This design was run with modified .lib files in place of the original ASAP7 PDK's. Gate delays, capacitances and power were changed (see the excerpt below), so these are not the results of the original ASAP7. The PDK's .lef, .gds and wire RC files are unchanged.

## src/rtl/vcr_pkg.sv

```systemverilog
// Shared types for the vector condition register: read condition codes,
// per-lane compare flags and the lane-count helper.
package Vcr_pkg;

    typedef enum logic [1:0] {
        VCR_ALWAYS = 2'b00,
        VCR_GT     = 2'b01,
        VCR_LT     = 2'b10,
        VCR_EQ     = 2'b11
    } Vcr_cond;

    // Matches the vcr_in lane layout {gt,lt} at [2i+1:2i].
    typedef struct packed {
        logic gt;
        logic lt;
    } Vcr_flags;

    function automatic int vcr_lanes(input int num_elems);
        return 2 * num_elems;
    endfunction

endpackage

```

## src/rtl/vcr_mask_gen.sv

```systemverilog
// Combinational byte-lane mask from per-lane {gt,lt} flags and a condition code.
// A lane with both flags set reads as greater-than only.
module vcr_mask_gen
    import Vcr_pkg::*;
#(
    parameter int LANES = 16
) (
    input  logic [2*LANES-1:0] flags,
    input  logic [1:0]         cond,
    output logic [LANES-1:0]   mask
);

    Vcr_flags f;

    always_comb begin
        mask = '0;
        f    = '0;
        for (int i = 0; i < LANES; i++) begin
            f = Vcr_flags'(flags[2*i +: 2]);
            case (Vcr_cond'(cond))
                VCR_ALWAYS: mask[i] = 1'b1;
                VCR_GT:     mask[i] = f.gt;
                VCR_LT:     mask[i] = f.lt & ~f.gt;
                VCR_EQ:     mask[i] = ~f.gt & ~f.lt;
                default:    mask[i] = 1'b0;
            endcase
        end
    end

endmodule

```

## src/rtl/vector_cond_reg.sv

```systemverilog
// Vector condition register: captures compare flags, tracks compares in flight,
// and answers conditional reads with a registered byte-lane mask one cycle later.
module vector_cond_reg
    import Vcr_pkg::*;
#(
    parameter  int NUM_ELEMS   = 8,
    parameter  int ELEM_SIZE   = 16,
    parameter  int MAX_PENDING = 2,
    localparam int LANES       = vcr_lanes(NUM_ELEMS),
    localparam int CNTW        = $clog2(MAX_PENDING + 1)
) (
    input  logic                 clk,
    input  logic                 reset,
    input  logic                 cmp_issue,
    input  logic                 write_vcr,
    input  logic [2*LANES-1:0]   vcr_in,
    input  logic                 rd_valid,
    input  logic [1:0]           rd_cond,
    output logic                 rd_ready,
    output logic                 mask_valid,
    output logic [LANES-1:0]     mask,
    output logic [CNTW-1:0]      pending,
    output logic                 err
);

    localparam logic [CNTW-1:0] PEND_MAX = CNTW'(MAX_PENDING);
    localparam logic [CNTW-1:0] PEND_ONE = CNTW'(1);

    // Byte lanes are half an element; only 16-bit elements are supported.
    if (ELEM_SIZE != 16) begin : g_elem_size_check
        $error("vector_cond_reg: ELEM_SIZE must be 16");
    end

    logic [2*LANES-1:0] vcr;
    logic [2*LANES-1:0] mask_src;
    logic [LANES-1:0]   mask_next;
    logic               accept;
    logic               inc;
    logic               dec;

    // A same-cycle issue is older than the read, so it always stalls the read.
    assign rd_ready = ~cmp_issue &
                      ((pending == '0) | ((pending == PEND_ONE) & write_vcr));
    assign accept   = rd_valid & rd_ready;
    assign inc      = cmp_issue & ~write_vcr;
    assign dec      = write_vcr & ~cmp_issue;
    assign mask_src = write_vcr ? vcr_in : vcr;

    vcr_mask_gen #(
        .LANES (LANES)
    ) u_mask_gen (
        .flags (mask_src),
        .cond  (rd_cond),
        .mask  (mask_next)
    );

    always_ff @(posedge clk or posedge reset) begin
        if (reset) begin
            pending <= '0;
            err     <= 1'b0;
        end else if (inc) begin
            if (pending == PEND_MAX) begin
                err <= 1'b1;
            end else begin
                pending <= pending + PEND_ONE;
            end
        end else if (dec) begin
            if (pending == '0) begin
                err <= 1'b1;
            end else begin
                pending <= pending - PEND_ONE;
            end
        end
    end

    always_ff @(posedge clk or posedge reset) begin
        if (reset) begin
            vcr <= '0;
        end else if (write_vcr) begin
            vcr <= vcr_in;
        end
    end

    always_ff @(posedge clk or posedge reset) begin
        if (reset) begin
            mask_valid <= 1'b0;
            mask       <= '0;
        end else begin
            mask_valid <= accept;
            if (accept) begin
                mask <= mask_next;
            end
        end
    end

endmodule

```

## config.mk

```make
export PLATFORM = asap7
export DESIGN_NAME = vector_cond_reg
export DESIGN_NICKNAME = d
export VERILOG_FILES = /design/src/rtl/vcr_pkg.sv /design/src/rtl/vcr_mask_gen.sv /design/src/rtl/vector_cond_reg.sv
export SDC_FILE = /design/constraint.sdc
export NUM_CORES = 1
export LEC_CHECK = 0
export BC_NLDM_LIB_FILES = /design/modified/asap7sc7p5t_AO_RVT_FF_nldm_211120.lib /design/modified/asap7sc7p5t_INVBUF_RVT_FF_nldm_220122.lib /design/modified/asap7sc7p5t_OA_RVT_FF_nldm_211120.lib /design/modified/asap7sc7p5t_SIMPLE_RVT_FF_nldm_211120.lib /design/modified/asap7sc7p5t_SEQ_RVT_FF_nldm_220123.lib
export BUFFER_PORTS_ARGS = -buffer_cell BUFx2_ASAP7_75t_R
export CELL_PAD_IN_SITES_DETAIL_PLACEMENT = 1
export CELL_PAD_IN_SITES_GLOBAL_PLACEMENT = 1
export CORE_MARGIN = 1.2
export CORE_UTILIZATION = 41
export CORNER = BC
export CTS_CLUSTER_DIAMETER = 15
export DETAILED_ROUTE_END_ITERATION = 10
export MAX_ROUTING_LAYER = M5
export PLACE_DENSITY = 0.9
export REMOVE_ABC_BUFFERS = 1
export SLEW_MARGIN = 25
export SYNTH_ARGS = -nofsm -noshare
export SYNTH_HDL_FRONTEND = slang
export SYNTH_SLANG_ARGS = --single-unit
```

## constraint.sdc

```tcl
# times in ps, capacitances in fF
create_clock -name clk -period 180 [get_ports clk]
set_clock_uncertainty 5 [all_clocks]
set_input_delay 18 -clock clk [delete_from_list [all_inputs] [get_ports clk]]
set_output_delay 18 -clock clk [all_outputs]
set_load 3 [all_outputs]
```

## asap7_excerpts/config.mk

```make
# Excerpt of asap7/config.mk
# The design's config.mk overrides what is set with ?=.
export DONT_USE_CELLS          = *x1p*_ASAP7* *xp*_ASAP7*
export DONT_USE_CELLS          += SDF* ICG*
export IO_PLACER_H             ?= M4
export IO_PLACER_V             ?= M5
export PLACE_DENSITY ?= 0.60
export MIN_ROUTING_LAYER       ?= M2
export MIN_CLK_ROUTING_LAYER   ?= M4
export MAX_ROUTING_LAYER       ?= M7
```

## asap7_excerpts/tech.lef

```lef
# Excerpt of asap7/lef/asap7_tech_1x_201209.lef
LAYER M2
  TYPE ROUTING ;
  DIRECTION HORIZONTAL ;
  WIDTH 0.018 ;
  PITCH 0.045 0.036 ;
END M2
LAYER M3
  TYPE ROUTING ;
  DIRECTION VERTICAL ;
  PITCH 0.036 ;
  WIDTH 0.018 ;
END M3
LAYER M4
  TYPE ROUTING ;
  DIRECTION HORIZONTAL ;
  PITCH 0.048 ;
  WIDTH 0.024 ;
END M4
LAYER M5
  TYPE ROUTING ;
  DIRECTION VERTICAL ;
  PITCH 0.048 ;
  WIDTH 0.024 ;
END M5
LAYER M6
  TYPE ROUTING ;
  DIRECTION HORIZONTAL ;
  PITCH 0.064 ;
  WIDTH 0.032 ;
END M6
LAYER M7
  TYPE ROUTING ;
  DIRECTION VERTICAL ;
  PITCH 0.064 ;
  WIDTH 0.032 ;
  TYPE ROUTING ;
  DIRECTION VERTICAL ;
END M7
# Excerpt of asap7/lef/asap7sc7p5t_28_R_1x_220121a.lef
SITE asap7sc7p5t
  CLASS CORE ;
  SIZE 0.054 BY 0.270 ;
END asap7sc7p5t
```

## asap7_excerpts/setRC.tcl

```tcl
# Excerpt of asap7/setRC.tcl
# Resistance in kohm and capacitance in fF, per um of wire. Final timing uses extracted values instead.
set_layer_rc -layer M2 -resistance 4.62311E-02 -capacitance 1.84542E-01
set_layer_rc -layer M3 -resistance 3.63251E-02 -capacitance 1.53955E-01
set_layer_rc -layer M4 -resistance 2.03083E-02 -capacitance 1.89434E-01
set_layer_rc -layer M5 -resistance 1.93005E-02 -capacitance 1.71593E-01
set_layer_rc -layer M6 -resistance 1.18619E-02 -capacitance 1.76146E-01
set_layer_rc -layer M7 -resistance 1.25311E-02 -capacitance 1.47030E-01
set_wire_rc -signal -resistance 3.23151E-02 -capacitance 1.73323E-01
set_wire_rc -clock -resistance 5.13971E-02 -capacitance 1.44549E-01
```

## asap7_excerpts/modified/cells.lib

```liberty
/* modified .lib (not the original values) */
/* Excerpt of the modified library that the flow read. Cells: for some kinds of gate, the type with
   the most total area after synthesis of run 1. Some cells of the worst setup path after synthesis
   of run 1 are included. Delay tables are given for some arcs of that path, cut to the rows and
   columns near its slews and loads. Where several tables fit an arc's edges, the slowest sets its
   delay; tables that set no delay on this path are left out. Further tables are examples, with
   their first few index points only. All files have the units and conditions of the first. Other
   cells, attributes and tables are omitted. */
/* /design/modified/asap7sc7p5t_AO_RVT_FF_nldm_211120.lib (modified) */
library (asap7sc7p5t_AO_RVT_FF_nldm_211120) {
  delay_model : table_lookup;
  capacitive_load_unit (1,ff);
  leakage_power_unit : "1pW";
  time_unit : "1ps";
  voltage_unit : "1V";
  input_threshold_pct_fall : 50;
  input_threshold_pct_rise : 50;
  nom_voltage : 0.77;
  output_threshold_pct_fall : 50;
  output_threshold_pct_rise : 50;
  slew_lower_threshold_pct_fall : 10;
  slew_lower_threshold_pct_rise : 10;
  slew_upper_threshold_pct_fall : 90;
  slew_upper_threshold_pct_rise : 90;
  lu_table_template (delay_template_7x7_x1) {
    variable_1 : input_net_transition;
    variable_2 : total_output_net_capacitance;
  }
  power_lut_template (power_template_7x7_x1) {
    variable_1 : input_transition_time;
    variable_2 : total_output_net_capacitance;
  }
  cell (AO21x1_ASAP7_75t_R) {
    area : 0.08748;
    leakage_power () {
      value : 45.9285;
    }
    pin (Y) {
      direction : output;
      function : "(A1 * A2) + (B)";
      internal_power () {
        related_pin : "B";
        when : "(!A1 * !A2)";
        rise_power (power_template_7x7_x1) {
          index_1 ("5, 10, 20");
          index_2 ("0.72, 1.44");
          values ( \
            "0.103387, 0.108251", \
            "0.0984231, 0.102425", \
            "0.0955164, 0.0991443" \
          );
        }
      }
    }
    pin (A1) {
      direction : input;
      capacitance : 0.558007;
    }
    pin (A2) {
      direction : input;
      capacitance : 0.570756;
    }
    pin (B) {
      direction : input;
      capacitance : 0.571017;
    }
  }
  cell (AOI22x1_ASAP7_75t_R) {
    area : 0.1458;
    pin (Y) {
      direction : output;
      function : "(!A1 * !B1) + (!A1 * !B2) + (!A2 * !B1) + (!A2 * !B2)";
      timing () {
        related_pin : "B2";
        timing_sense : negative_unate;
        timing_type : combinational;
        when : "(!A1 * A2 * B1)";
        cell_rise (delay_template_7x7_x1) {
          index_1 ("5, 10");
          index_2 ("0.72, 1.44");
          values ( \
            "8.47059, 10.3161", \
            "9.55558, 11.4104" \
          );
        }
      }
    }
    pin (A1) {
      direction : input;
      capacitance : 1.07902;
    }
    pin (A2) {
      direction : input;
      capacitance : 1.20146;
    }
    pin (B1) {
      direction : input;
      capacitance : 0.992871;
    }
    pin (B2) {
      direction : input;
      capacitance : 1.1237;
    }
  }
}
/* /design/modified/asap7sc7p5t_INVBUF_RVT_FF_nldm_220122.lib (modified) */
library (asap7sc7p5t_INVBUF_RVT_FF_nldm_211120) {
  lu_table_template (delay_template_7x7_x1) {
    variable_1 : input_net_transition;
    variable_2 : total_output_net_capacitance;
  }
  cell (BUFx2_ASAP7_75t_R) {
    area : 0.0729;
    leakage_power () {
      value : 61.7548;
    }
    pin (Y) {
      direction : output;
      function : "A";
    }
    pin (A) {
      direction : input;
      capacitance : 0.646287;
    }
  }
  cell (BUFx6f_ASAP7_75t_R) {
    area : 0.1458;
    pin (Y) {
      direction : output;
      function : "A";
      timing () {
        related_pin : "A";
        timing_sense : positive_unate;
        timing_type : combinational;
        cell_fall (delay_template_7x7_x1) {
          index_1 ("5, 10");
          index_2 ("2.88, 5.76");
          values ( \
            "11.5455, 13.1601", \
            "13.2314, 14.8343" \
          );
        }
      }
    }
    pin (A) {
      direction : input;
      capacitance : 1.49314;
    }
  }
  cell (INVx1_ASAP7_75t_R) {
    area : 0.04374;
    leakage_power () {
      value : 23.4837;
    }
    pin (Y) {
      direction : output;
      function : "!A";
    }
    pin (A) {
      direction : input;
      capacitance : 0.861482;
    }
  }
  cell (INVx5_ASAP7_75t_R) {
    area : 0.10206;
    pin (Y) {
      direction : output;
      function : "!A";
      timing () {
        related_pin : "A";
        timing_sense : negative_unate;
        timing_type : combinational;
        cell_fall (delay_template_7x7_x1) {
          index_1 ("20, 40");
          index_2 ("2.88, 5.76, 11.52, 23.04");
          values ( \
            "4.75003, 6.49414, 9.17575, 13.3985", \
            "5.90444, 8.24134, 11.8194, 17.3848" \
          );
        }
      }
    }
    pin (A) {
      direction : input;
      capacitance : 4.06781;
    }
  }
}
/* /design/modified/asap7sc7p5t_OA_RVT_FF_nldm_211120.lib (modified) */
library (asap7sc7p5t_OA_RVT_FF_nldm_211120) {
  lu_table_template (delay_template_7x7_x1) {
    variable_1 : input_net_transition;
    variable_2 : total_output_net_capacitance;
  }
  cell (OA21x2_ASAP7_75t_R) {
    area : 0.10206;
    pin (Y) {
      direction : output;
      function : "(A1 * B) + (A2 * B)";
      timing () {
        related_pin : "B";
        timing_sense : positive_unate;
        timing_type : combinational;
        when : "(A1 * A2)";
        cell_fall (delay_template_7x7_x1) {
          index_1 ("5, 10");
          index_2 ("1.44, 2.88");
          values ( \
            "11.8443, 13.824", \
            "13.4284, 15.3836" \
          );
        }
      }
    }
    pin (A1) {
      direction : input;
      capacitance : 0.760579;
    }
    pin (A2) {
      direction : input;
      capacitance : 0.797643;
    }
    pin (B) {
      direction : input;
      capacitance : 0.782675;
    }
  }
  cell (OAI21x1_ASAP7_75t_R) {
    area : 0.11664;
    leakage_power () {
      value : 54.029;
    }
    pin (Y) {
      direction : output;
      function : "(!A1 * !A2) + (!B)";
    }
    pin (A1) {
      direction : input;
      capacitance : 1.52423;
    }
    pin (A2) {
      direction : input;
      capacitance : 1.32707;
    }
    pin (B) {
      direction : input;
      capacitance : 1.69603;
    }
  }
}
/* /design/modified/asap7sc7p5t_SIMPLE_RVT_FF_nldm_211120.lib (modified) */
library (asap7sc7p5t_SIMPLE_RVT_FF_nldm_250407) {
  lu_table_template (delay_template_7x7) {
    variable_1 : input_net_transition;
    variable_2 : total_output_net_capacitance;
  }
  power_lut_template (power_template_7x7) {
    variable_1 : input_transition_time;
    variable_2 : total_output_net_capacitance;
  }
  cell (AND2x2_ASAP7_75t_R) {
    area : 0.08748;
    cell_leakage_power : 84.0783;
    leakage_power () {
      value : 84.0783;
    }
    pin (Y) {
      direction : output;
      function : "(A * B)";
    }
    pin (A) {
      direction : input;
      capacitance : 0.565527;
    }
    pin (B) {
      direction : input;
      capacitance : 0.577011;
    }
  }
  cell (AND3x1_ASAP7_75t_R) {
    area : 0.08748;
    pin (Y) {
      direction : output;
      function : "(A * B * C)";
      timing () {
        related_pin : "C";
        timing_sense : positive_unate;
        timing_type : combinational;
        cell_fall (delay_template_7x7) {
          index_1 ("5, 10, 20");
          index_2 ("1.44, 2.88");
          values ( \
            "11.7701, 14.877", \
            "13.2473, 16.3607", \
            "15.803, 18.9441" \
          );
        }
      }
    }
    pin (A) {
      direction : input;
      capacitance : 0.653322;
    }
    pin (B) {
      direction : input;
      capacitance : 0.612447;
    }
    pin (C) {
      direction : input;
      capacitance : 0.645417;
    }
  }
  cell (NAND2x2_ASAP7_75t_R) {
    area : 0.1458;
    cell_leakage_power : 102.233;
    leakage_power () {
      value : 102.233;
    }
    pin (Y) {
      direction : output;
      function : "(!A) + (!B)";
      timing () {
        related_pin : "B";
        timing_sense : negative_unate;
        timing_type : combinational;
        cell_rise (delay_template_7x7) {
          index_1 ("5, 10");
          index_2 ("11.52, 23.04");
          values ( \
            "14.7225, 25.8842", \
            "15.9416, 27.1429" \
          );
        }
      }
    }
    pin (A) {
      direction : input;
      capacitance : 1.91017;
    }
    pin (B) {
      direction : input;
      capacitance : 2.0218;
    }
  }
  cell (NOR2x1_ASAP7_75t_R) {
    area : 0.08748;
    cell_leakage_power : 52.2951;
    leakage_power () {
      value : 52.2951;
    }
    pin (Y) {
      direction : output;
      function : "(!A * !B)";
      timing () {
        related_pin : "A";
        timing_sense : negative_unate;
        timing_type : combinational;
        cell_rise (delay_template_7x7) {
          index_1 ("5, 10, 20");
          index_2 ("0.72, 1.44, 2.88");
          values ( \
            "8.30596, 10.6185, 15.1415", \
            "9.79789, 12.1842, 16.7298", \
            "11.72, 14.5651, 19.616" \
          );
        }
      }
      internal_power () {
        related_pin : "B";
        rise_power (power_template_7x7) {
          index_1 ("5, 10, 20");
          index_2 ("0.72, 1.44");
          values ( \
            "0.606088, 0.620095", \
            "0.590515, 0.602131", \
            "0.587763, 0.593657" \
          );
        }
      }
    }
    pin (A) {
      direction : input;
      capacitance : 1.35091;
    }
    pin (B) {
      direction : input;
      capacitance : 1.3692;
    }
  }
  cell (OR2x2_ASAP7_75t_R) {
    area : 0.08748;
    cell_leakage_power : 110.003;
    leakage_power () {
      value : 110.003;
    }
    pin (Y) {
      direction : output;
      function : "(A) + (B)";
      timing () {
        related_pin : "A";
        timing_sense : positive_unate;
        timing_type : combinational;
        cell_fall (delay_template_7x7) {
          index_1 ("20, 40, 80");
          index_2 ("1.44, 2.88");
          values ( \
            "25.2517, 28.3463", \
            "29.5859, 32.7837", \
            "35.8323, 39.202" \
          );
        }
      }
    }
    pin (A) {
      direction : input;
      capacitance : 0.522448;
    }
    pin (B) {
      direction : input;
      capacitance : 0.520558;
    }
  }
  cell (TIEHIx1_ASAP7_75t_R) {
    area : 0.04374;
    cell_leakage_power : 0.458368;
    leakage_power () {
      value : 0.458368;
    }
    pin (H) {
      direction : output;
      function : "1";
    }
  }
  cell (XNOR2x2_ASAP7_75t_R) {
    area : 0.16038;
    cell_leakage_power : 103.425;
    leakage_power () {
      value : 103.425;
    }
    pin (Y) {
      direction : output;
      function : "(A * B) + (!A * !B)";
      timing () {
        related_pin : "A";
        timing_sense : non_unate;
        timing_type : combinational;
        cell_rise (delay_template_7x7) {
          index_1 ("5, 10");
          index_2 ("1.44, 2.88, 5.76");
          values ( \
            "19.4912, 21.6225, 25.4491", \
            "20.5773, 22.7137, 26.5364" \
          );
        }
      }
    }
    pin (A) {
      direction : input;
      capacitance : 1.09306;
    }
    pin (B) {
      direction : input;
      capacitance : 1.02448;
    }
  }
}
/* /design/modified/asap7sc7p5t_SEQ_RVT_FF_nldm_220123.lib (modified) */
library (asap7sc7p5t_SEQ_RVT_FF_nldm_220123) {
  lu_table_template (delay_template_7x7) {
    variable_1 : input_net_transition;
    variable_2 : total_output_net_capacitance;
  }
  power_lut_template (passive_power_template_7x1) {
    variable_1 : input_transition_time;
  }
  cell (DFFASRHQNx1_ASAP7_75t_R) {
    area : 0.37908;
    leakage_power () {
      value : 207.831;
    }
    pin (QN) {
      direction : output;
      function : "IQN";
      timing () {
        related_pin : "CLK";
        timing_sense : non_unate;
        timing_type : rising_edge;
        cell_fall (delay_template_7x7) {
          index_1 ("5, 10");
          index_2 ("1.44, 2.88, 5.76");
          values ( \
            "36.3966, 42.0809, 50.7509", \
            "37.7801, 43.465, 52.1324" \
          );
        }
      }
    }
    pin (CLK) {
      direction : input;
      capacitance : 0.437742;
      internal_power () {
        when : "(!D * !RESETN * !SETN * !QN)";
        rise_power (passive_power_template_7x1) {
          index_1 ("5, 10, 20");
          values ( \
            "0.2676, 0.263728, 0.259978" \
          );
        }
      }
    }
    pin (D) {
      direction : input;
      capacitance : 0.542383;
    }
    pin (RESETN) {
      direction : input;
      capacitance : 0.698531;
    }
    pin (SETN) {
      direction : input;
      capacitance : 1.01308;
    }
    ff (IQN,IQNN) {
      clear : "!SETN";
      clocked_on : "CLK";
      next_state : "!D";
      preset : "!RESETN";
    }
  }
}
```

(results with the modified .lib)
# Use of the excerpt's cells after synthesis of run 1
[synth_cells_by_type] cell="DFFASRHQNx1" count=52 total_area_um2=19.712
[synth_cells_by_type] cell="AO21x1" count=37 total_area_um2=3.237
[synth_cells_by_type] cell="NOR2x1" count=32 total_area_um2=2.799
[synth_cells_by_type] cell="AOI22x1" count=16 total_area_um2=2.333
[synth_cells_by_type] cell="OAI21x1" count=17 total_area_um2=1.983
[synth_cells_by_type] cell="OA21x2" count=16 total_area_um2=1.633
[synth_cells_by_type] cell="AND2x2" count=18 total_area_um2=1.575
[synth_cells_by_type] cell="OR2x2" count=17 total_area_um2=1.487
[synth_cells_by_type] cell="INVx1" count=24 total_area_um2=1.050
[synth_cells_by_type] cell="BUFx2" count=10 total_area_um2=0.729
[synth_cells_by_type] cell="BUFx6f" count=4 total_area_um2=0.583
[synth_cells_by_type] cell="AND3x1" count=4 total_area_um2=0.350
[synth_cells_by_type] cell="XNOR2x2" count=1 total_area_um2=0.160
[synth_cells_by_type] cell="NAND2x2" count=1 total_area_um2=0.146
[synth_cells_by_type] cell="INVx5" count=1 total_area_um2=0.102
[synth_cells_by_type] cell="TIEHIx1" count=1 total_area_um2=0.044
[synth_cells_by_type] cell="types not in the excerpt (6)" count=38 total_area_um2=4.913
[synth_cells_by_type] cell="all cells" count=289 total_area_um2=42.836

# Worst setup path after synthesis of run 1, arc by arc
# OpenSTA, ideal clock, no wires.
[synth_launch] path_kind="flip-flop to flip-flop" launch_clock_arrival_ps=0.0
[synth_arcs] cell="DFFASRHQNx1" pins="CLK to QN" edges="rise to fall" input_transition_ps=0.0 output_load_fF=4.74 cell_delay_ps=46.3
[synth_arcs] cell="OR2x2" pins="A to Y" edges="fall to fall" input_transition_ps=32.1 output_load_fF=0.63 cell_delay_ps=26.1
[synth_arcs] cell="AND3x1" pins="C to Y" edges="fall to fall" input_transition_ps=8.3 output_load_fF=1.49 cell_delay_ps=12.8
[synth_arcs] cell="BUFx6f" pins="A to Y" edges="fall to fall" input_transition_ps=9.0 output_load_fF=5.02 cell_delay_ps=14.1
[synth_arcs] cell="NAND2x2" pins="B to Y" edges="fall to rise" input_transition_ps=7.6 output_load_fF=12.05 cell_delay_ps=15.9
[synth_arcs] cell="INVx5" pins="A to Y" edges="rise to fall" input_transition_ps=30.1 output_load_fF=8.33 cell_delay_ps=8.8
[synth_arcs] cell="BUFx12f" pins="A to Y" edges="fall to fall" input_transition_ps=10.9 output_load_fF=7.51 cell_delay_ps=14.5
[synth_arcs] cell="OA21x2" pins="B to Y" edges="fall to fall" input_transition_ps=7.3 output_load_fF=1.12 cell_delay_ps=12.1
[synth_arcs] cell="AOI22x1" pins="B2 to Y" edges="fall to rise" input_transition_ps=7.2 output_load_fF=0.54 cell_delay_ps=8.5
[synth_capture] t_arrival_ps=159.1 required_ps=161.3 setup_slack_ps=2.1

(results with the modified .lib)
==> metrics.md, run 1 <==
| Metric | Value |
|---|---|
| M3 wire length | 478 um |
| Die Area | around 160 um2 |
| Max Root-Sink Buffers | 2 |
| Post-CTS Hold Fix Bufs | 46 |
| Hold Fails Final Rpt | 0 |
| Clock Sinks | 52 |
| Vias | 3,215 |
| Pre-CTS setup slack | 6.13 ps |
| R2R depth | 5 |
| Total GRT Usage | 0.0968 |
| WS Path Type | reg -> out |
| DIE HEIGHT | 12.6 um |
| Post-route ant nets | 0 |
| CORE AREA | 101 um2 |
| Vias/cell | ~6.1 |
| FFs w/ async S/R, synth | 1.00 |
| Crit path DAT | around 150 ps |
| Comb pwr share | 0.408 |
| Peak VDD IR | ~4.9 mV |
| Pin count of the biggest net entering global routing | 39 |
| Final GP Congestion | 0.564 |
| Synth top cells by count | 52 x DFFASRHQNx1, 37 x AO21x1, 32 x NOR2x1, 24 x INVx1, 18 x AND2x2 |
| Iteration-0 DRC count of the detailed router | 54 |
| Highest Clock Rate | 5.90 GHz |
| Int Power | a little over 600 uW |
| Power, Total | 1030 uW |
| CP Capture Type | output pin |
| Finished Layout Cells | around 530 |
| Final wirelength | 942 um |
| Register area share after synthesis | 0.460 |
| Tcrit/Tclk final | 0.941 |
| Grt peak-use layer | M2 |
| Final critical-path required period | 169 ps |
| Clk Latency, worst-skew pair | 42 ps |
| Critical path data required time | 157 ps |
| M2 Track Usage GR | 0.170 |
| DP Cell Count | 465 |
| M4 Resource Use GR | 0.0174 |
| Vias in the first global route | around 3,300 |
| CTS H-Tree Depth | 2 |
| Simple-Gate Fraction of Synth Area | 0.186 |
| Area contributors post-synth | DFFASRHQNx1 46%, AO21x1 7.6%, AOI211x1 6.5%, NOR2x1 6.5%, AOI22x1 5.4% |
| Mapped Avg Cell Area | 0.148 um2 |
| R2R Path End | mask[0] |
| Chip Width | 12.6 um |
| Adder-Cell Fraction of Synth Area | 0 |
| M2 WL | between 300 and 400 um |
| Ys flop type | DFFASRHQNx1 |
| Cell variety after synth | 22 |
| DRT Pass-1 Iters | 4 |
| Clk root buf | BUFx2 |
| M4 routed WL | 60 um |
| DR WL/cell | 1.79 um |
| CTS tree | built |
| Share of post-route cells with drive strength above 1 | 0.407 |
| Max-capacitance violation count | 0 |
| DPL Wire Length | around 680 um |
| Xor and xnor area share after synthesis | 0.00374 |
| Port Buf Inserts | 59 |
| Setup bufs post-CTS | 0 |
| Worst Setup Slack, final | 10.5 ps |
| Part of the power in registers | 0.414 |
| M3 GRT Util | 0.154 |
| CTS buffer count | 5 |
| Antenna cells | 0 |
| Clock slew at reported path FFs | 33 ps |
| Setup tns final | 0 ps |
| Total grt overflow | 0 |
| Status | finished, final reports clean |
| Post_cts resized | 0 |
| Area leader, netlist | DFFASRHQNx1 |
| Slew Limit Fails | 0 |
| Net count, final | 490 |
| Largest family of logic cells by synthesized area | compound AO/OA/AOI/OAI gates |
| Ports | 60 |
| Compound-cell area share of the yosys netlist | 0.280 |
| Sw frac | 0.408 |
| Worst-Margin Slew | 83.9 ps |
| Worst setup SP type | flop |
| First-pass GRT wire length | 1590 um |
| Crit path to | rd_ready |
| Unrepaired setup endpoints after global routing | false |
| Clock network fraction of total power | 0.178 |
| Leak | 0.0222 uW |
| Max_slew headroom | 0.738 |
| Yosys top cell area share | 0.460 |
| Synth-to-Final Area Change | 29.5% |
| CP startpoint | pending[0] |
| Cell Area, Synth | 42.8 um2 |
| Endpoints failing setup | 0 |
| Hold Path Class | in -> reg |
| PD cells | roughly 19,000 nW/um2 |
| R2r setup slk | 26 ps |
| Syn. warnings | 1 |
| Crit-path max FO | 2 |
| Final core utilization | 0.547 |
| Post-route DRC | 0 |
| Cell with the most instances after synthesis | DFFASRHQNx1 |
| Cells after Synth | 289 |
| Sw Pwr | approximately 420 uW |
| Worst r2r src | pending[0] |
| Initial Util | 0.422 |
| Rows | 37 |
| Synthesized flop and latch total | 52 |
[per-layer routing]
| metal | share of wire | vias to the layer above |
|---|---|---|
| M7 | 0 | - |
| M3 | 0.51 | 153 |
| M4 | 0.064 | 33 |
| M1 | - | 1250 |
| M2 | 0.39 | 1779 |
| M5 | 0.031 | 0 |
| M6 | 0 | 0 |
[sequential cells by signal (all words and copies together) (netlist names)]
signal and flops:
err 1, mask 16, mask_valid 1, pending 2, vcr 32
[cells by family (layout without fill, tap and decap cells)]
kind of cell    after synthesis  after routing
buf+inv                      43            155
xor+xnor                      1              1
other cells                   1             52
flops                        52             52
compound gates              102            102
simple gates                 90             90
[worst max-delay path: stages (launching register included)]
cell,delay [ps]
DFFASRHQNx1,42
OR2x2,21
AND3x1,21
BUFx2,19
[placed cells by master, fill, tap and decap left out]
master and count:
AOI22x1 16, DFFASRHQNx1 52, NOR2x1 32, XNOR2x2 1, INVx5 1, AO21x1 37, OA21x2 16, OR4x1 1
OR2x2 17, AND2x2 18, INVx1 24, NAND2x2 1, OR3x1 16, OAI21x1 17, NAND2x1 1, AND3x1 4
AOI211x1 16, BUFx6f 8, BUFx2 118, INVx3 2, BUFx3 2, TIEHIx1 52
[stage by stage]
stage          area (um2)  hold slack (ps)
3_5_place_dp         51.0             30.2
5_1_grt              55.5             2.71
3_3_place_gp         51.0             29.6
6_report             55.5             6.19
2_1_floorplan        43.2             17.0
4_1_cts              55.0            0.106
[area by class of cell]
| class | instances | area (um2) |
|---|---|---|
| multi-input cells | 193 | 20.1 |
| well taps | 74 | 2.16 |
| tie cells | 52 | 2.27 |
| flip-flops and latches | 52 | 19.7 |
| fillers | 744 | 45.9 |
| repair buffers | 122 | 9.51 |
| clock buffers | 6 | 0.437 |
| inverters | 25 | 1.15 |
| clock inverters | 2 | 0.146 |
[worst min path at each step]
stage,startpoint,endpoint,slack [ps],cells after the start
floorplan,vcr_in[11],vcr[11],17,1
finish,vcr_in[21],vcr[21],6,4
CTS,vcr_in[16],vcr[16],0.1,3
detailed placement,mask[11],mask[11],30,1
global route,vcr_in[21],vcr[21],3,4
global placement,mask[0],mask[0],30,1
[power groups by stage]
stage | clock network, uW | logic [uW] | registers (uW)
6_report | 184 | 421 | 427
5_1_grt | 200 | 444 | 432
4_1_cts | 185 | 421 | 427
3_5_place_dp | 0 | 399 | 436
3_3_place_gp | 0 | 392 | 435
2_1_floorplan | 0 | 271 | 430
Note: power is estimated with default switching activity, not from simulation.
==> run 2: changes to the inputs <==
- PLACE_DENSITY: 0.9 -> 0.84
(results with the modified .lib)
==> run 2 against run 1 <==
Wire length is 0.42% higher; non-clock buffer count down 3; design area barely moved; final cell count decreased by 0.57%; via count decreased by 0.25%; critical endpoint unchanged; largest cell class unchanged.
==> metrics.md, run 2 (synthesis results as in run 1) <==
| Metric | Value |
|---|---|
| Finished Layout Cells | between 500 and 600 |
| Final GP Congestion | 0.563 |
| M2 WL | 382 um |
| Post-route DRC | 0 |
| Status | finished, final reports clean |
| Largest Register | vcr |
| Unrepaired setup endpoints after global routing | false |
| Synth-to-Final Area Change | 29.4% |
| CORE AREA | ~100 um2 |
| Worst-Margin Slew | about 78 ps |
| Clock Sinks | 52 |
| DR WL/cell | 1.81 um |
| DIE HEIGHT | 12.6 um |
| Max Root-Sink Buffers | 2 |
| CTS buffer count | 5 |
| DP Cell Count | 470 |
| Pin count of the biggest net entering global routing | 45 |
| Clock network fraction of total power | 0.165 |
| M4 routed WL | 56 um |
| Multi-input logic area | 20.1 um2 |
| Slew Limit Fails | 0 |
| Worst setup SP type | flop |
| Initial Util | 0.422 |
| Total grt overflow | 0 |
| Net count, final | approximately 490 |
| DRT Pass-1 Iters | 3 |
| Crit path DAT | 150 ps |
| M3 wire length | around 480 um |
| Commonest non-fill, non-tap cell in the layout | BUFx2 |
| Final core utilization | 0.547 |
| First-pass GRT wire length | 1580 um |
| Post_cts resized | 0 |
| Endpoints failing setup | 0 |
| Hold Path Class | in -> reg |
| Final critical-path required period | 173 ps |
| Crit path cell chain | OR2x2, AND3x1, BUFx2 |
| Tcrit/Tclk final | 0.960 |
| Clk Latency, worst-skew pair | 42 ps |
| Critical path's top delay family | flip-flops |
| Comb pwr share | 0.415 |
| Critical path data required time | around 160 ps |
| CP bufs+invs | 1 |
| Vias in the first global route | 3,322 |
| Storage element area | 19.7 um2 |
| Part of the power in registers | 0.420 |
| Clk root buf | BUFx2 |
| Clock slew at reported path FFs | 31 ps |
| Max reg flops | 32 |
| Chip Width | roughly 13 um |
| Regs by FF count | vcr x32, mask x16, pending x2 |
| Crit-path max cell delay | 44 ps |
| CTS tree | built |
| Rows | 37 |
| Antenna cells | 0 |
| DPL Wire Length | 673 um |
| Share of post-route cells with drive strength above 1 | 0.399 |
| Vias/cell | around 6.1 |
| Most frequent cells in the layout | 109 x BUFx2, 52 x DFFASRHQNx1, 52 x TIEHIx1, 37 x AO21x1, 32 x NOR2x1 |
| WS Path Type | reg -> out |
| Int Power | about 600 uW |
| Sw frac | 0.407 |
| Leak | 0.0223 uW |
| CTS H-Tree Depth | 2 |
| Die Area | 159 um2 |
| Sw Pwr | roughly 410 uW |
| Post-route ant nets | 0 |
| Hold Fails Final Rpt | 0 |
| Fillers | 769 |
| Ports | 60 |
| Iteration-0 DRC count of the detailed router | 32 |
| Port Buf Inserts | 59 |
| Vias | 3,207 |
| CP Capture Type | output pin |
| Crit-path max FO | 2 |
| Max-capacitance violation count | 0 |
| Peak VDD IR | 5.31 mV |
| CP max stage cell | DFFASRHQNx1 |
| Max_slew headroom | 0.755 |
| Highest Clock Rate | 5.79 GHz |
| Setup bufs post-CTS | 0 |
| Total GRT Usage | 0.0953 |
| PD cells | 18,400 nW/um2 |
| Final wirelength | roughly 950 um |
==> run 2: cell types whose count changed in the layout (fill, tap and decap cells not counted), moves of 2 or more <==
cell / previous run / this run
BUFx2: 118 / 109
BUFx3: 2 / 9
BUFx6f: 8 / 5
INVx1: 24 / 26
INVx3: 2 / 0
==> run 2: final timing paths <==
path	slack (ps)	from	end	cells past startpoint
min in group asynchronous	7	reset	mask[8]	4
setup / recovery	7	pending[0]	rd_ready	3
setup reg to reg	26	pending[0]	mask[10]	5
max in group asynchronous	102	reset	vcr[4]	5
hold / removal	0.7	rd_valid	mask_valid	4
hold reg to reg	30	mask[0]	mask[0]	1
==> run 2: timing repair <==
action,CTS,global route
hold endpoints to repair,47,6
setup endpoints to repair,0,0
hold buffers,39,6
==> run 2: per-stage QoR <==
step           cell area [um2]  TNS, ps  worst slack [ps]  power [uW]  hold slack, ps
2_1_floorplan             43.2    -1.72            -0.109         701            17.0
3_3_place_gp              51.6        0              14.5         834            29.7
3_5_place_dp              51.6        0              12.2         842            29.9
4_1_cts                   55.0        0              7.28        1020          0.0766
5_1_grt                   55.4        0              2.23        1060           0.162
6_report                  55.4        0              7.16        1020           0.684
==> run 2: per-layer routing <==
| layer | track usage | share of wire | vias up |
|---|---|---|---|
| M7 | - | 0 | - |
| M6 | - | 0 | 0 |
| M5 | 0.0177 | 0.025 | 0 |
| M4 | 0.0147 | 0.059 | 30 |
| M3 | 0.152 | 0.51 | 150 |
| M2 | 0.170 | 0.40 | 1783 |
| M1 | - | - | 1244 |
==> run 2: area by class of cell <==
class,instances,share of cell area
clock inverters,3,0.00263
repair buffers,119,0.172
multi-input cells,193,0.362
flip-flops and latches,52,0.356
well taps,74,0.0389
tie cells,52,0.0410
inverters,25,0.0208
clock buffers,5,0.00658
==> run 2: power groups by stage <==
stage	clock network (uW)	logic, uW	registers [uW]
floorplan	0	271	430
global placement	0	399	435
detailed placement	0	406	436
CTS	171	424	428
global route	181	448	432
finish	168	423	428
==> run 2: worst register-to-register path, stage delays in order, from the launching register on <==
cell and delay (ps):
DFFASRHQNx1 44, OR2x2 22, AND3x1 21, NAND2x2 11, BUFx6f 20, AOI22x1 19
==> run 3: changes to the inputs <==
- ABC_AREA: default -> 1
(results with the modified .lib)
==> run 3 against run 2 <==
Die area increased by 16%; combinational power increased by 67%; fmax increased by 2.5%; first-iteration DRC count up 28%; critical path type unchanged; largest cell class unchanged; critical path depth is 2 higher; design area increased by 18%; the run now ends with hold timing unresolved; sequential power grew 6.1%; synthesized area rose by 20%; clock power is 20% higher; core utilization shrank 0.31 points; wire length is 8.2% higher.
==> metrics.md, run 3 <==
| Metric | Value |
|---|---|
| DR WL/cell | ~1.5 um |
| Vias in the first global route | 3,819 |
| First-pass GRT wire length | 1730 um |
| Critical path data required time | 157 ps |
| Clock slew at reported path FFs | 19 ps |
| Max Root-Sink Buffers | 2 |
| Ports | 60 |
| Cells after Synth | between 400 and 500 |
| Multi-input logic area | 25.9 um2 |
| Antenna cells | 0 |
| Die Area | between 150 and 200 um2 |
| Crit-path max FO | 5 |
| Max-capacitance violation count | 0 |
| Register area share after synthesis | 0.384 |
| Synth-to-Final Area Change | 27.1% |
| Area contributors post-synth | DFFASRHQNx1 38%, NAND2x1 31%, NAND2x2 7.9%, INVx1 7.4%, NAND3x1 7.2% |
| PD cells | 20,900 nW/um2 |
| Failing checks | hold timing |
| Net count, final | 625 |
| Peak VDD IR | 8.00 mV |
| Slew Limit Fails | 0 |
| Endpoints failing setup | 0 |
| Max reg flops | 32 |
| CTS tree | built |
| Cell variety after synth | 19 |
| CTS H-Tree Depth | 2 |
| Final GP Congestion | 0.554 |
| R2r setup slk | 22 ps |
| DIE HEIGHT | ~14 um |
| Clk Latency, worst-skew pair | 43 ps |
| Leak | ~0.027 uW |
| Final wirelength | about 1000 um |
| Total GRT Usage | 0.0945 |
| Clock Sinks | 52 |
| Crit path DAT | 146 ps |
| Rows | 40 |
| WS Path Type | reg -> out |
| FFs w/ async S/R, synth | 1.00 |
| Vias | 3,552 |
| Post-route DRC | 0 |
| Ys flop type | DFFASRHQNx1 |
| Mapped Avg Cell Area | approximately 0.13 um2 |
| Unrepaired setup endpoints after global routing | false |
| DRT Pass-1 Iters | 3 |
| Iteration-0 DRC count of the detailed router | 41 |
| Max_slew headroom | 0.644 |
| Hold WS | -0.615 ps |
| Hold Fails Final Rpt | 6 |
| Initial Util | 0.428 |
| Chip Width | 13.6 um |
| Storage element area | 19.7 um2 |
| R2R depth | 8 |
| CTS buffer count | 5 |
| Synthesized flop and latch total | 52 |
| Worst-Margin Slew | roughly 110 ps |
| CP startpoint | pending[0] |
| Area leader, netlist | DFFASRHQNx1 |
| Vias/cell | ~5.3 |
| Worst r2r src | pending[0] |
| Yosys top cell area share | 0.384 |
| Port Buf Inserts | 59 |
| Clk root buf | BUFx4 |
| R2R Path End | mask[2] |
| Worst setup SP type | flop |
| Largest Register | vcr |
| Cell Area, Synth | slightly above 50 um2 |
| Share of post-route cells with drive strength above 1 | 0.304 |
| Post-route ant nets | 0 |
| Hold Path Class | in -> async |
| Syn. warnings | 1 |
| CP Capture Type | output pin |
| Tcrit/Tclk final | 0.937 |
| Regs by FF count | vcr x32, mask x16, pending x2 |
| Fillers | roughly 930 |
| Setup tns final | 0 ps |
| Total grt overflow | 0 |
| Pin count of the biggest net entering global routing | 53 |
| Status | finished, violations left |
| Commonest non-fill, non-tap cell in the layout | NAND2x1 |
| DPL Wire Length | 768 um |
| Highest Clock Rate | between 5 and 6 GHz |
| CORE AREA | 120 um2 |
| Setup bufs post-CTS | 0 |
| Post_cts resized | 0 |
| Most frequent cells in the layout | 182 x NAND2x1, 128 x BUFx2, 87 x INVx1, 52 x DFFASRHQNx1, 52 x TIEHIx1 |
| Cell with the most instances after synthesis | NAND2x1 |
| Final critical-path required period | ~170 ps |
| Synth top cells by count | 182 x NAND2x1, 87 x INVx1, 52 x DFFASRHQNx1, 28 x NAND2x2, 23 x NAND3x1 |
-- run 3: how the worst max path moves through the flow --
stage / endpoint / slack (ps) / cells after the start
floorplan: mask[12] / 29 / 8
global placement: mask[13] / 26 / 11
detailed placement: mask[13] / 24 / 11
CTS: rd_ready / 11 / 5
global route: rd_ready / 5 / 5
finish: rd_ready / 11 / 5
-- run 3: metal layers --
layer	global-route usage	vias up	routed length, um
M1	-	1456	-
M2	0.148	1946	388
M3	0.166	114	557
M4	0.0186	36	47
M5	0.0165	0	31
M6	-	0	0
M7	-	-	0
-- run 3: worst max-delay path: stages (launching register included) --
cell,delay [ps]
DFFASRHQNx1,50
INVx2,15
NAND2x2,7
NAND3x2,8
INVx3,5
BUFx2,16
-- run 3: metrics by stage --
step / area, um2 / total power [uW] / util / worst slack [ps] / cells
after floorplan: 52.1 / 965 / - / 28.9 / 444
after global placement: 59.6 / 1130 / 0.496 / 26.0 / 591
after detailed placement: 59.6 / 1140 / 0.496 / 24.1 / 591
after CTS: 65.2 / 1370 / 0.543 / 11.1 / 665
after global routing: 65.3 / 1420 / 0.543 / 5.17 / 666
final: 65.3 / 1360 / 0.543 / 11.4 / 666
-- run 3: final cells by class --
cell class                 count  share of cell area
tap                           80              0.0357
timing repair buffer         135               0.156
inverter                      91              0.0634
clock buffer                   7              0.0107
tie                           52              0.0348
multi-input combinational    249               0.397
sequential                    52               0.302
-- run 3: logic make-up (layout without fill, tap and decap cells) --
kind of cell,Yosys count,in the layout,synth area share
and+or+nand+nor,234,234,0.467
buffers and inverters,105,233,0.110
DFF,52,52,0.384
AOI/OAI and AO/OA,13,13,0.0318
xor gates and xnor gates,2,2,0.00624
other,1,52,0.000852
-- run 3: what timing repair did --
action	in CTS	in global routing
endpoints found under the hold margin	41	1
hold buffers	67	1
endpoints found under the setup margin	0	0
-- run 3: report_power, final --
group | total, uW | switching (uW) | internal (uW)
Sequential | 454 | 46.3 | 407
Combinational | 707 | 428 | 279
Clock | 202 | 123 | 78.8
Total | 1360 | 598 | 765
